--- src/rtl/timing_gen_multi.sv ---
// timing_gen_multi
// Master-clock divider for the drive emulation logic. It produces two things:
//   - a two-phase bit-cell chain (clock phase, then data phase), where each
//     phase has a 1-cycle read enable near its end and a shaped pulse at its
//     start; two bit rates can be selected at runtime, and the chain has a
//     resync input and a run gate;
//   - a free-running 1 us / 1 ms enable chain that ignores run, resync and
//     rate_sel.
// Every output is registered.
module timing_gen_multi #(
    parameter int HALF_A   = 28,
    parameter int HALF_B   = 40,
    parameter int PULSE_W  = 16,
    parameter int USEC_DIV = 40,
    parameter int MSEC_DIV = 1000,
    parameter int CW       = 8
) (
    input  logic clock,
    input  logic reset,
    input  logic rate_sel,
    input  logic resync,
    input  logic run,
    output logic clkenbl_read_bit,
    output logic clkenbl_read_data,
    output logic clock_pulse,
    output logic data_pulse,
    output logic data_phase,
    output logic clkenbl_1usec,
    output logic clkenbl_1msec
);

    localparam int UW = $clog2(USEC_DIV + 1);
    localparam int MW = $clog2(MSEC_DIV + 1);

    localparam logic [CW-1:0] HALF_A_C   = CW'(HALF_A);
    localparam logic [CW-1:0] HALF_B_C   = CW'(HALF_B);
    localparam logic [CW-1:0] PULSE_W_C  = CW'(PULSE_W);
    localparam logic [CW-1:0] CNT_ONE_C  = CW'(1);
    localparam logic [CW-1:0] CNT_TWO_C  = CW'(2);
    localparam logic [UW-1:0] USEC_DIV_C = UW'(USEC_DIV);
    localparam logic [UW-1:0] USEC_ONE_C = UW'(1);
    localparam logic [MW-1:0] MSEC_DIV_C = MW'(MSEC_DIV);
    localparam logic [MW-1:0] MSEC_ONE_C = MW'(1);

    // Bit-chain state. phase_r resets to the data phase, so the first load
    // after reset or resync opens a clock phase.
    logic [CW-1:0] half_cnt_r;
    logic [CW-1:0] n_act_r;
    logic          phase_r;

    logic [UW-1:0] usec_cnt_r;
    logic [MW-1:0] msec_cnt_r;

    logic [CW-1:0] n_next_s;
    logic [CW-1:0] half_nxt_s;
    logic [CW-1:0] n_act_nxt_s;
    logic          phase_nxt_s;
    logic          read_pt_s;
    logic          pulse_win_s;
    logic          read_bit_nxt_s;
    logic          read_data_nxt_s;
    logic          clock_pulse_nxt_s;
    logic          data_pulse_nxt_s;
    logic          usec_tick_s;
    logic          msec_tick_s;

    // Pick the rate for the next phase and decode the read and pulse windows.
    // A phase is never shortened: N_act is always >= PULSE_W + 2, so the
    // subtraction below cannot wrap.
    always_comb begin
        n_next_s    = rate_sel ? HALF_B_C : HALF_A_C;
        read_pt_s   = (half_cnt_r == CNT_TWO_C);
        pulse_win_s = (half_cnt_r > (n_act_r - PULSE_W_C));
        usec_tick_s = (usec_cnt_r == USEC_ONE_C);
        msec_tick_s = usec_tick_s & (msec_cnt_r == MSEC_ONE_C);
    end

    // Next-state and next-output logic for the bit chain. resync takes
    // priority over run, and a held chain forces the bit outputs low.
    always_comb begin
        half_nxt_s        = half_cnt_r;
        n_act_nxt_s       = n_act_r;
        phase_nxt_s       = phase_r;
        read_bit_nxt_s    = 1'b0;
        read_data_nxt_s   = 1'b0;
        clock_pulse_nxt_s = 1'b0;
        data_pulse_nxt_s  = 1'b0;
        if (resync) begin
            half_nxt_s  = CNT_ONE_C;
            phase_nxt_s = 1'b1;
        end else if (run) begin
            if (half_cnt_r == CNT_ONE_C) begin
                half_nxt_s  = n_next_s;
                n_act_nxt_s = n_next_s;
                phase_nxt_s = ~phase_r;
            end else begin
                half_nxt_s = half_cnt_r - CNT_ONE_C;
            end
            read_bit_nxt_s    = read_pt_s & ~phase_r;
            read_data_nxt_s   = read_pt_s & phase_r;
            clock_pulse_nxt_s = pulse_win_s & ~phase_r;
            data_pulse_nxt_s  = pulse_win_s & phase_r;
        end else begin
            half_nxt_s  = half_cnt_r;
            phase_nxt_s = phase_r;
        end
    end

    // Bit-chain registers and registered bit outputs. The data_phase output
    // reads 0 while in reset and then tracks the phase register.
    always_ff @(posedge clock) begin
        if (reset) begin
            half_cnt_r        <= CNT_ONE_C;
            n_act_r           <= HALF_A_C;
            phase_r           <= 1'b1;
            data_phase        <= 1'b0;
            clkenbl_read_bit  <= 1'b0;
            clkenbl_read_data <= 1'b0;
            clock_pulse       <= 1'b0;
            data_pulse        <= 1'b0;
        end else begin
            half_cnt_r        <= half_nxt_s;
            n_act_r           <= n_act_nxt_s;
            phase_r           <= phase_nxt_s;
            data_phase        <= phase_nxt_s;
            clkenbl_read_bit  <= read_bit_nxt_s;
            clkenbl_read_data <= read_data_nxt_s;
            clock_pulse       <= clock_pulse_nxt_s;
            data_pulse        <= data_pulse_nxt_s;
        end
    end

    // Free-running us/ms divider. The ms counter only moves on a us tick.
    always_ff @(posedge clock) begin
        if (reset) begin
            usec_cnt_r    <= USEC_DIV_C;
            msec_cnt_r    <= MSEC_DIV_C;
            clkenbl_1usec <= 1'b0;
            clkenbl_1msec <= 1'b0;
        end else begin
            if (usec_tick_s) begin
                usec_cnt_r <= USEC_DIV_C;
                if (msec_cnt_r == MSEC_ONE_C) begin
                    msec_cnt_r <= MSEC_DIV_C;
                end else begin
                    msec_cnt_r <= msec_cnt_r - MSEC_ONE_C;
                end
            end else begin
                usec_cnt_r <= usec_cnt_r - USEC_ONE_C;
                msec_cnt_r <= msec_cnt_r;
            end
            clkenbl_1usec <= usec_tick_s;
            clkenbl_1msec <= msec_tick_s;
        end
    end

endmodule

--- config.mk ---
export PLATFORM = ihp-sg13g2
export DESIGN_NAME = timing_gen_multi
export DESIGN_NICKNAME = d
export VERILOG_FILES = /design/src/rtl/timing_gen_multi.sv
export SDC_FILE = /design/constraint.sdc
export NUM_CORES = 1
export LEC_CHECK = 0
export BUFFER_PORTS_ARGS = -buffer_cell sg13g2_buf_2
export CAP_MARGIN = 5
export CORE_MARGIN = 22
export CORE_UTILIZATION = 45
export DETAILED_ROUTE_END_ITERATION = 10
export GPL_ROUTABILITY_DRIVEN = 1
export PLACE_DENSITY = 0.66
export RECOVER_POWER = 25
export REMOVE_ABC_BUFFERS = 1
export SYNTH_ARGS = -nofsm -noshare
export SYNTH_HDL_FRONTEND = slang
export SYNTH_SLANG_ARGS = --single-unit
--- constraint.sdc ---
create_clock -name clock -period 1.29 [get_ports clock]
set_input_delay 0.1935 -clock clock [delete_from_list [all_inputs] [get_ports clock]]
set_output_delay 0.1935 -clock clock [all_outputs]
set_load 0.05 [all_outputs]
Yosys cells after proc, flatten, opt, wreduce, memory -nomap -nowiden
Index checks and enable logic that the tools add are counted.
W data, S select, Z words.
{"block": "classes", "n_addsub": 4, "order_cmp": 1, "eq_ne": 4, "muxes": 6, "bitwise_logic": 8, "n_reduce_logical": 4}
{"operator": "$eq A10 B1 Y1 const B", "n": 1}
{"operator": "$mux W10", "n": 1}
{"operator": "$sub A10 B1 Y10 const B", "n": 1}
{"operator": "$eq A8 B1 Y1 const B", "n": 1}
{"operator": "$eq A8 B2 Y1 const B", "n": 1}
{"operator": "$gt A8 B8 Y1", "n": 1}
{"operator": "$mux W8", "n": 1}
{"operator": "$sub A8 B1 Y8 const B", "n": 1}
{"operator": "$sub A8 B5 Y8 const B", "n": 1}
{"operator": "$eq A6 B1 Y1 const B", "n": 1}
{"operator": "$mux W6", "n": 1}
{"operator": "$sub A6 B1 Y6 const B", "n": 1}
{"operator": "$and A1 B1 Y1", "n": 5}
{"operator": "$reduce_or A2 Y1", "n": 2}
{"operator": "$mux W1", "n": 3}
{"operator": "$not A1 Y1", "n": 3}
{"operator": "$reduce_and A3 Y1", "n": 1}
{"operator": "$reduce_or A3 Y1", "n": 1}
{"block": "totals", "register_bits": 40, "output_inout_bits": 7, "word_cells": 39}

Depth between registers and ports, before layout
Gate-level depths: netlist of run 1.
{"block": "depth", "ltp_word": 4, "mapped_depth": 5, "ltp_nobuf": 4}

Worst setup path before layout of run 1
OpenSTA, ideal clock, no wires.
{"block": "synth_timing", "path_type": "flip-flop to flip-flop", "from": "reg usec_cnt_r[1]", "to": "reg msec_cnt_r[8]", "arrival_ps": 921, "path_slack_ps": 250, "path_stages_with_launch": 5, "path_buffers": 0, "synth_period_minus_slack_ps": 1040, "path_cell_list": "dfrbpq_1 > nor4_2 > and3_1 > nand4_1 > a21o_1"}
{"block": "synth_via", "elab_chain_cells": 1}
{"element": "start, declared", "line_no": "51", "source": "logic [UW-1:0] usec_cnt_r;"}
{"element": "start signal, assigned", "line_no": "149", "source": "usec_cnt_r <= usec_cnt_r - USEC_ONE_C;"}
{"element": "$eq A6 B1 Y1", "line_no": "74", "source": "usec_tick_s = (usec_cnt_r == USEC_ONE_C);"}
{"element": "end signal, assigned", "line_no": "146", "source": "msec_cnt_r <= msec_cnt_r - MSEC_ONE_C;"}
{"element": "end signal, assigned", "line_no": "150", "source": "msec_cnt_r <= msec_cnt_r;"}
{"element": "end, declared", "line_no": "52", "source": "logic [MW-1:0] msec_cnt_r;"}
Every way passes these cells.
A chain may end at the register's enable or synchronous reset.

Worst setup path in the final report of run 1
{"block": "layout_timing", "from": "reg usec_cnt_r[1]", "to": "reg msec_cnt_r[6]"}
The elaborated chain is that of the path after synthesis.

==> run summary, run 1 <==
slowest CP cell: nor4_2
largest net degree at the start of global routing: 9
initial core utilization: 46.83%
ant diodes: 0
RSZ-0062 raised after global routing: false
Layout Skew: 0.004813 ns
worst endpoint required time: 1.38 ns
Metal4 usage: 0%
Tapcells: 0
Synth area leader: dfrbpq_1
die area: 15,900 um2
Clock power frac: 24.5%
setup TNS: 0 ns
ys flop type: dfrbpq_1
Std-Cell Rows: 21
Worst Setup Start Kind: flip-flop
Metal2 WL: 2.365 mm
CTS tree: built
share of layout cells above drive strength 1: 6.751%
post-synth top area share: 54.90%
cell count after synthesis: 175
minimum clock period: 1.170 ns
Seq cells post-synth: 34
worst slack, placed: 0.1331 ns
Clock Sinks: 34
worst rel slew slack: 86.59%
Final ANT Viol Nets: 0
Post-synth top cells: 34 x dfrbpq_1, 23 x nor2_1, 12 x a21oi_1
P_sw: 0.3613 mW
Most Crowded Layer GR: Metal2
GP Congestion: 0.4672
setup slack, reg-to-reg: 0.12 ns
Seq pwr share: 68.8%
Post-Syn Area: 3034 um2
Cell Pwr Density: 597.7 nW/um2
Pins Over Slew Limit: 0
Comb power frac: 6.7%
drt pass-1 iters: 4
Worst Hold Class: input port to flip-flop
Max VDD drop: 4675 uV
wire per inst: 18.76 um
Slew @ Worst Pin: 0.3363 ns
grt Metal3 use: 7.045%
vias in the first global route: 1,339
Synthesis Warnings: 1
via count: 1,260
Die X: 126.1 um
gr usage total: 4.394%
Max-cap violations: 0
Metal3 wire len: 2.029 mm
global-route wire length before repair: 7.704 mm
Metal4 routed WL: 50 um
sequential-to-total area share from yosys stat: 54.90%
CTS H-tree depth: 3
most numerous cell in the Yosys netlist: dfrbpq_1
hold slack final: 0.1624 ns
Worst Setup End Kind: flip-flop
clock-pin slew on the worst setup and hold paths: 0.04 ns
Post-CTS Setup Bufs: 0
leading post-synthesis cells by cell area: dfrbpq_1 55%, nor2_1 5.5%, a21oi_1 3.6%
fmax: 0.8544 GHz
post-DP HPWL: 3.285 mm
final worst path period share: 90.73%
drt drc: 0
DR vias/cell: 5.316
Yosys cell types: 29
Hold Fails Final Rpt: 0
Die Y-Extent: 126.1 um
WL final: 4.446 mm
Port Buffers: 11
Root Buffer: buf_4
CP arrival: 1.26 ns
Max Fanout on Critical Path: 8
deepest clock path buffer count: 2
CP peak stage delay: 0.32 ns
Worst Setup Slack, final: 0.1196 ns
initial antenna violation count: 0
Num CTS Buffers: 9
final setup vio count: 0
outcome: finished clean
hold_buf cts: 0
Leakage: 196.7 nW
max-fanout violation count: 0
post-CTS resize count: 0
Int Power: 1.757 mW
worst skew pair latency: 0.22 ns
io pins: 12
CP Class: flip-flop to flip-flop
final net count: 238
Syn-to-layout area delta: 16.87%
DRT iter0 DRCs: 47
Net Sw Frac: 17.05%
Core ar.: 6477 um2
Mapped Avg Cell Area: 17.34 um2
crit-path cells: nor4_2 > nand4_1 > o21ai_1 > nand3_1
Overflow after GRT: 0
GR Metal2 Demand/Resource: 11.03%
[cell usage in the layout (no fill, tap or decap), drive strengths merged]
cell type,instances
tiehi,34
xnor2,7
and4,1
nand3,7
o21ai,10
a21oi,12
and3,1
inv,15
xor2,4
dfrbpq,34
or3,4
mux2,2
nand4,4
a221oi,3
nor3,9
a21o,3
nand3b,4
nor4,5
or2,5
or4,1
nand2,9
and2,3
nor2b,7
buf,26
nand2b,4
nor2,23
[final timing paths]
kind	startpoint	cells after the start	end
hold reg to reg	phase_r	1	clkenbl_read_bit
hold / removal	reset	2	data_phase
setup / recovery	usec_cnt_r[1]	4	msec_cnt_r[6]
setup reg to reg	usec_cnt_r[1]	4	msec_cnt_r[6]
[worst max-delay path: cells and delay by family, from the launching register on]
family,cells,cell delay (ns)
compound gates,1,0.14
flops,1,0.21
simple gates,3,0.68
[cell type report]
| cell class | instances | area [um2] |
|---|---|---|
| inverters | 9 | 48.99 |
| clock buffers | 9 | 130.6 |
| flip-flops and latches | 34 | 1666 |
| repair buffers | 17 | 130.6 |
| tie cells | 34 | 246.8 |
| multi-input cells | 128 | 1290 |
| fillers | 365 | 2932 |
| clock inverters | 6 | 32.66 |
[routing by layer]
| layer | up-vias | part of all wire (%) |
|---|---|---|
| Metal1 | 717 | - |
| Metal2 | 533 | 53 |
| Metal4 | 0 | 1.1 |
| Metal5 | - | 0 |
| Metal3 | 10 | 46 |
[through the flow]
stage | cell area, um2 | std cells | total power [mW] | utilization [%]
final | 3545 | 237 | 2.119 | 54.73
after global routing | 3545 | 237 | 2.211 | 54.73
after CTS | 3558 | 237 | 2.148 | 54.93
after detailed placement | 3395 | 222 | 1.613 | 52.41
after global placement | 3395 | 222 | 1.609 | 52.41
after floorplan | 3251 | 205 | 1.572 | -
[kinds of logic after synthesis]
logic type,synth area share (%)
other,0.2392
XOR/XNOR,5.263
multiplexers,1.196
AO/OA/AOI/OAI,9.270
flip-flops,54.90
AND/OR/NAND/NOR,26.79
buffers and inverters,2.333
[power groups by stage]
stage	Combinational [mW]	Sequential, mW	Clock [mW]
3_5_place_dp	0.140	1.47	0
5_1_grt	0.163	1.46	0.589
3_3_place_gp	0.138	1.47	0
4_1_cts	0.143	1.46	0.548
2_1_floorplan	0.0982	1.47	0
6_report	0.142	1.46	0.519
[registers in the layout, indices dropped and copies added, names as in the netlist]
signal,count
usec_cnt_r,6
half_cnt_r,8
clock_pulse,1
n_act_r,2
data_phase,1
data_pulse,1
phase_r,1
clkenbl_read_data,1
clkenbl_1usec,1
clkenbl_1msec,1
clkenbl_read_bit,1
msec_cnt_r,10
Note: power is estimated with default switching activity, not from simulation.
==> run 2, diff against run 1 <==
--- a/config.mk
+++ b/config.mk
@@ -5,6 +5,7 @@
 export SDC_FILE = /design/constraint.sdc
 export NUM_CORES = 1
 export LEC_CHECK = 0
+export ABC_AREA = 1
 export BUFFER_PORTS_ARGS = -buffer_cell sg13g2_buf_2
 export CAP_MARGIN = 5
 export CORE_MARGIN = 22
==> run 2 against run 1 <==
Combinational power grew 9%. Worst setup slack improved by 0.034 ns. Register-to-register slack gained 0.03 ns. Clock-buffer cell count is the same. Final area rose by 2.8%. Critical endpoint is now msec_cnt_r[2].
==> run summary, run 2 <==
post-synthesis compound-gate area fraction: 9.621% (was 9.270%)
Num CTS Buffers: 9 (unchanged)
Finished Layout Cells: 276 (was 237)
Top reg by flops: msec_cnt_r (unchanged)
Post-synth top cells: 42 x nand2_1, 34 x dfrbpq_1, 26 x nor2_1 (was 34 x dfrbpq_1, 23 x nor2_1, 12 x a21oi_1)
via count: 1,414 (was 1,260)
P_sw: 0.3828 mW (was 0.3613 mW)
largest family of logic cells by synthesized area: simple AND/OR/NAND/NOR gates (unchanged)
Std-Cell Rows: 22 (was 21)
CP arrival: 1.24 ns (was 1.26 ns)
mux cell area share after synthesis: 0% (was 1.196%)
Seq pwr share: 68.3% (was 68.8%)
outcome: finished clean (unchanged)
DR vias/cell: 5.123 (was 5.316)
leading post-synthesis cells by cell area: dfrbpq_1 53%, nand2_1 9.6%, a21oi_1 6.6% (was dfrbpq_1 55%, nor2_1 5.5%, a21oi_1 3.6%)
Worst Setup End Kind: flip-flop (unchanged)
drt drc: 0 (unchanged)
Leakage: 213.0 nW (was 196.7 nW)
crit-path cells: inv_1 > nor2_1 > nand3_1 > inv_1 > nand2_1 > o21ai_1 > a21oi_1 (was nor4_2 > nand4_1 > o21ai_1 > nand3_1)
minimum clock period: 1.137 ns (was 1.170 ns)
RSZ-0062 raised after global routing: false (unchanged)
largest net degree at the start of global routing: 9 (unchanged)
most numerous cell in the Yosys netlist: nand2_1 (was dfrbpq_1)
Die Y-Extent: 127.9 um (was 126.1 um)
Pins Over Slew Limit: 0 (unchanged)
Overflow after GRT: 0 (unchanged)
Synth area leader: dfrbpq_1 (unchanged)
post-CTS resize count: 0 (unchanged)
Port Buffers: 11 (unchanged)
Comb power frac: 7.3% (was 6.7%)
Clock Sinks: 34 (unchanged)
setup slack, reg-to-reg: 0.15 ns (was 0.12 ns)
placed inst area: 3498 um2 (was 3395 um2)
sequential-to-total area share from yosys stat: 52.58% (was 54.90%)
FILL cells: 444 (was 365)
FF-to-FF path depth: 7 (was 4)
Synthesis Warnings: 1 (unchanged)
CP top delay family: simple AND/OR/NAND/NOR gates (unchanged)
CP peak stage delay: 0.28 ns (was 0.32 ns)
post-synthesis simple-gate area fraction: 30.41% (was 26.79%)
die area: 16,360 um2 (was 15,900 um2)
Design Area, Final: 3643 um2 (was 3545 um2)
Seq cells post-synth: 34 (unchanged)
Clock power frac: 24.4% (was 24.5%)
Die X: 127.9 um (was 126.1 um)
placed cells: 261 (was 222)
Post-Syn Area: 3168 um2 (was 3034 um2)
Worst Hold Class: input port to flip-flop (unchanged)
CP dominant cell by count: inv_1
max reg flops: 10 (unchanged)
Top Registers: msec_cnt_r x10, half_cnt_r x8, usec_cnt_r x6 (unchanged)
setup TNS: 0 ns (unchanged)
final net count: 277 (was 238)
CTS H-tree depth: 3 (unchanged)
hold path cells: 2 (unchanged)
ant diodes: 0 (unchanged)
final setup vio count: 0 (unchanged)
global-route wire length before repair: 7.948 mm (was 7.704 mm)
max-fanout violation count: 0 (unchanged)
Post-CTS Setup Bufs: 0 (unchanged)
Syn-to-layout area delta: 15.01% (was 16.87%)
Hold Fails Final Rpt: 0 (unchanged)
CP Class: flip-flop to flip-flop (unchanged)
worst skew pair latency: 0.23 ns (was 0.22 ns)
xor and xnor area share after synthesis: 1.375% (was 5.263%)
Final ANT Viol Nets: 0 (unchanged)
share of layout cells above drive strength 1: 10.14% (was 6.751%)
Yosys cell types: 23 (was 29)
Mapped Avg Cell Area: 14.60 um2 (was 17.34 um2)
Worst Setup Start Kind: flip-flop (unchanged)
vias in the first global route: 1,435 (was 1,339)
leading cell type in the layout, fill and taps excluded: nand2_1
Slew @ Worst Pin: 0.3286 ns (was 0.3363 ns)
fmax: 0.8797 GHz (was 0.8544 GHz)
Levels on crit path: 7 (was 4)
io pins: 12 (unchanged)
gr usage total: 4.569% (was 4.394%)
initial core utilization: 45.61% (was 46.83%)
most frequent cells in the layout: 42 x nand2_1, 34 x dfrbpq_1, 34 x tiehi (was 34 x dfrbpq_1, 34 x tiehi, 23 x nor2_1)
wire per inst: 17.53 um (was 18.76 um)
Max VDD drop: 9186 uV (was 4675 uV)
DRT iter0 DRCs: 70 (was 47)
GP Congestion: 0.4661 (was 0.4672)
Layout Skew: 0.005521 ns (was 0.004813 ns)
Cell Pwr Density: 588.2 nW/um2 (was 597.7 nW/um2)
Core ar.: 6946 um2 (was 6477 um2)
Max-cap violations: 0 (unchanged)
clock-pin slew on the worst setup and hold paths: 0.04 ns (about the same)
cell count after synthesis: 217 (was 175)
drt pass-1 iters: 4 (unchanged)
CTS tree: built (unchanged)
slowest CP cell: nand3_1 (was nor4_2)
Int Power: 1.760 mW (was 1.757 mW)
post-synth top area share: 52.58% (was 54.90%)
Root Buffer: buf_4 (unchanged)
Net Sw Frac: 17.86% (was 17.05%)
final worst path period share: 88.12% (was 90.73%)
Max Fanout on Critical Path: 8 (unchanged)
CP bufs+invs: 2 (was 0)
Tapcells: 0 (unchanged)
deepest clock path buffer count: 2 (unchanged)
hold_buf cts: 0 (unchanged)
WL final: 4.837 mm (was 4.446 mm)
ys flop type: dfrbpq_1 (unchanged)
worst endpoint required time: 1.40 ns (was 1.38 ns)
post-DP HPWL: 3.715 mm (was 3.285 mm)
worst rel slew slack: 86.89% (was 86.59%)
initial antenna violation count: 0 (unchanged)
==> run 2: cell count changes after synthesis, sizes merged, moves of 6 or more <==
cell / change
nand2: +34
nand3: +8
a21oi: +11
xnor2: -6
inv: +19
nor2: +14
==> run 2: logic make-up (layout without fill, tap and decap cells) <==
| kind of cell | Yosys count | in the layout |
|---|---|---|
| AO/OA/AOI/OAI | 33 | 33 |
| XOR/XNOR | 3 | 3 |
| buffers and inverters | 30 | 56 |
| AND/OR/NAND/NOR | 116 | 116 |
| other | 1 | 34 |
| flip-flops | 34 | 34 |
==> run 2: stage by stage <==
step | worst slack [ns] | hold WS (ns) | util, % | total power [mW]
floorplan | 0.3498 | 0.2462 | - | 1.591
global placement | 0.1844 | 0.2748 | 50.37 | 1.633
detailed placement | 0.1816 | 0.2765 | 50.37 | 1.633
CTS | 0.1663 | 0.1332 | 52.72 | 2.165
global route | 0.04779 | 0.1240 | 52.46 | 2.229
finish | 0.1532 | 0.1381 | 52.46 | 2.143
==> run 2: power groups by stage <==
stage / Sequential [mW] / Combinational [mW] / Clock (mW)
3_5_place_dp: 1.48 / 0.154 / 0
5_1_grt: 1.46 / 0.177 / 0.587
6_report: 1.46 / 0.155 / 0.523
2_1_floorplan: 1.48 / 0.113 / 0
4_1_cts: 1.46 / 0.156 / 0.546
3_3_place_gp: 1.48 / 0.155 / 0
==> run 2: path summary, 6_finish.rpt <==
check / from / endpoint
setup / recovery: usec_cnt_r[0] / msec_cnt_r[2]
hold / removal: reset / n_act_r[5]
setup reg to reg: usec_cnt_r[0] / msec_cnt_r[2]
hold reg to reg: usec_cnt_r[0] / usec_cnt_r[0]
==> run 2: cell type report <==
class	count	area, um2	share of cell area (%)
flip-flops and latches	34	1666	45.72
multi-input cells	152	1308	35.91
tie cells	34	246.8	6.773
inverters	28	157.9	4.333
clock buffers	9	130.6	3.586
repair buffers	13	101.6	2.789
clock inverters	6	32.66	0.8964
==> run 2: worst reg2reg max path, stage by stage, from the launching register on <==
cell and delay [ns]:
dfrbpq_1 0.21, inv_1 0.04, nor2_1 0.05, nand3_1 0.28, inv_1 0.16, nand2_1 0.12
o21ai_1 0.11, a21oi_1 0.04
==> run 2: routing by layer <==
layer / GRT usage [%] / share of wire (%) / routed length [um]
Metal5: 0 / 0 / 0
Metal4: 0 / 2.3 / 111
Metal3: 6.640 / 39 / 1898
Metal2: 12.38 / 58 / 2827
==> run 3, diff against run 2 <==
==> constraint.sdc (replaced) <==
create_clock -name clock -period 1.2 [get_ports clock]
set_input_delay 0.18 -clock clock [delete_from_list [all_inputs] [get_ports clock]]
set_output_delay 0.18 -clock clock [all_outputs]
set_load 0.05 [all_outputs]
==> run 3 against run 2 <==
Die area did not move. Clock skew is essentially flat. Via count is 0.92% lower. Largest cell class unchanged. Highest routed layer is now Metal5.
==> run summary, run 3 (synthesis gave the netlist of run 2 again) <==
Worst Setup Start Kind: flip-flop (unchanged)
Metal3 wire len: 1.880 mm (was 1.898 mm)
P_sw: 0.4037 mW (was 0.3828 mW)
fin util: 52.66% (was 52.46%)
post-DP HPWL: 3.751 mm (was 3.715 mm)
Num CTS Buffers: 9 (unchanged)
slowest CP cell: nand3_1 (unchanged)
minimum clock period: 1.066 ns (was 1.137 ns)
CP top delay family: simple AND/OR/NAND/NOR gates (unchanged)
Std-Cell Rows: 22 (unchanged)
Metal2 WL: 2.789 mm (was 2.827 mm)
Layout Skew: 0.005948 ns (was 0.005521 ns)
largest net degree at the start of global routing: 9 (unchanged)
DRT iter0 DRCs: 56 (was 70)
top layer in use: Metal5 (was Metal4)
worst skew pair latency: 0.22 ns (was 0.23 ns)
RSZ-0062 raised after global routing: false (unchanged)
wire per inst: 17.09 um (was 17.53 um)
final worst path period share: 88.86% (was 88.12%)
WL final: 4.751 mm (was 4.837 mm)
Top reg by flops: msec_cnt_r (unchanged)
Syn-to-layout area delta: 15.46% (was 15.01%)
Pwr Total: 2.297 mW (was 2.143 mW)
io pins: 12 (unchanged)
deepest clock path buffer count: 2 (unchanged)
drt drc: 0 (unchanged)
DR vias/cell: 5.040 (was 5.123)
Int Power: 1.893 mW (was 1.760 mW)
CTS H-tree depth: 3 (unchanged)
CTS tree: built (unchanged)
Overflow after GRT: 0 (unchanged)
fmax: 0.9379 GHz (was 0.8797 GHz)
crit-path cells: inv_1 > nor2_1 > nand3_1 > inv_1 > nand2_1 > o21ai_1 > a21oi_1 (unchanged)
worst endpoint required time: 1.30 ns (was 1.40 ns)
ant diodes: 0 (unchanged)
Comb power frac: 7.2% (was 7.3%)
Core ar.: 6946 um2 (unchanged)
max-fanout violation count: 0 (unchanged)
most frequent cells in the layout: 42 x nand2_1, 34 x dfrbpq_1, 34 x tiehi (unchanged)
Max-cap violations: 0 (unchanged)
final setup vio count: 0 (unchanged)
Net Sw Frac: 17.58% (was 17.86%)
CP dominant cell by count: inv_1 (unchanged)
worst rel slew slack: 89.16% (was 86.89%)
Leakage: 214.4 nW (was 213.0 nW)
Metal4 routed WL: 41 um (was 111 um)
post-CTS resize count: 0 (unchanged)
max reg flops: 10 (unchanged)
Tapcells: 0 (unchanged)
Post-CTS Setup Bufs: 0 (unchanged)
CP bufs+invs: 2 (unchanged)
Clock Sinks: 34 (unchanged)
CP Class: flip-flop to flip-flop (unchanged)
global-route wire length before repair: 7.920 mm (was 7.948 mm)
die area: 16,360 um2 (unchanged)
via count: 1,401 (was 1,414)
Seq pwr share: 68.4% (was 68.3%)
Clock power frac: 24.4% (about the same)
share of layout cells above drive strength 1: 10.07% (was 10.14%)
final net count: 279 (was 277)
outcome: finished clean (unchanged)
vias in the first global route: 1,430 (was 1,435)
initial antenna violation count: 0 (unchanged)
Max VDD drop: 4175 uV (was 9186 uV)
clock-pin slew on the worst setup and hold paths: 0.04 ns (about the same)
drt pass-1 iters: 4 (unchanged)
leading cell type in the layout, fill and taps excluded: nand2_1 (unchanged)
GP Congestion: 0.4663 (was 0.4661)
CP arrival: 1.17 ns (was 1.24 ns)
Cell Pwr Density: 627.9 nW/um2 (was 588.2 nW/um2)
Max Fanout on Critical Path: 7 (was 8)
Slew @ Worst Pin: 0.2718 ns (was 0.3286 ns)
gr usage total: 4.518% (was 4.569%)
Hold Fails Final Rpt: 0 (unchanged)
Die Y-Extent: 127.9 um (unchanged)
Port Buffers: 11 (unchanged)
hold_buf cts: 0 (unchanged)
Worst Setup End Kind: flip-flop (unchanged)
CP peak stage delay: 0.24 ns (was 0.28 ns)
Worst Hold Class: input port to flip-flop (unchanged)
Die X: 127.9 um (unchanged)
setup TNS: 0 ns (unchanged)
Root Buffer: buf_4 (unchanged)
Final ANT Viol Nets: 0 (unchanged)
Pins Over Slew Limit: 0 (unchanged)
Top Registers: msec_cnt_r x10, half_cnt_r x8, usec_cnt_r x6 (unchanged)
initial core utilization: 45.61% (unchanged)
## run 3: cell type report
class | instances | area (um2)
multi-input cells | 152 | 1308
repair buffers | 15 | 116.1
clock buffers | 9 | 130.6
inverters | 28 | 157.9
clock inverters | 6 | 32.66
fillers | 431 | 3288
tie cells | 34 | 246.8
flip-flops and latches | 34 | 1666
## run 3: power by group through the flow
stage | Sequential [mW] | Combinational, mW | Clock [mW]
6_report | 1.57 | 0.165 | 0.560
3_3_place_gp | 1.59 | 0.165 | 0
2_1_floorplan | 1.59 | 0.121 | 0
4_1_cts | 1.57 | 0.166 | 0.593
5_1_grt | 1.58 | 0.189 | 0.636
3_5_place_dp | 1.59 | 0.165 | 0
## run 3: metrics by stage
stage	cell area, um2	hold WS, ns	worst slack [ns]	instances
2_1_floorplan	3384	0.2327	0.2598	248
3_3_place_gp	3513	0.2696	0.1652	263
3_5_place_dp	3513	0.2805	0.1420	263
4_1_cts	3676	0.1136	0.1372	278
5_1_grt	3658	0.1062	0.007818	278
6_report	3658	0.1292	0.1337	278
## run 3: worst paths after layout
path                 startpoint             to  depth (start not counted)  slack (ns)
hold reg to reg   usec_cnt_r[0]  usec_cnt_r[0]                          1        0.29
hold / removal            reset     n_act_r[5]                          2        0.13
setup reg to reg  usec_cnt_r[0]  msec_cnt_r[2]                          7        0.13
setup / recovery  usec_cnt_r[0]  msec_cnt_r[2]                          7        0.13
## run 3: layer usage
layer,GRT usage (%),vias to the layer above
Metal3,6.352,13
Metal4,0,2
Metal1,-,807
Metal2,12.53,579
Metal5,0,-
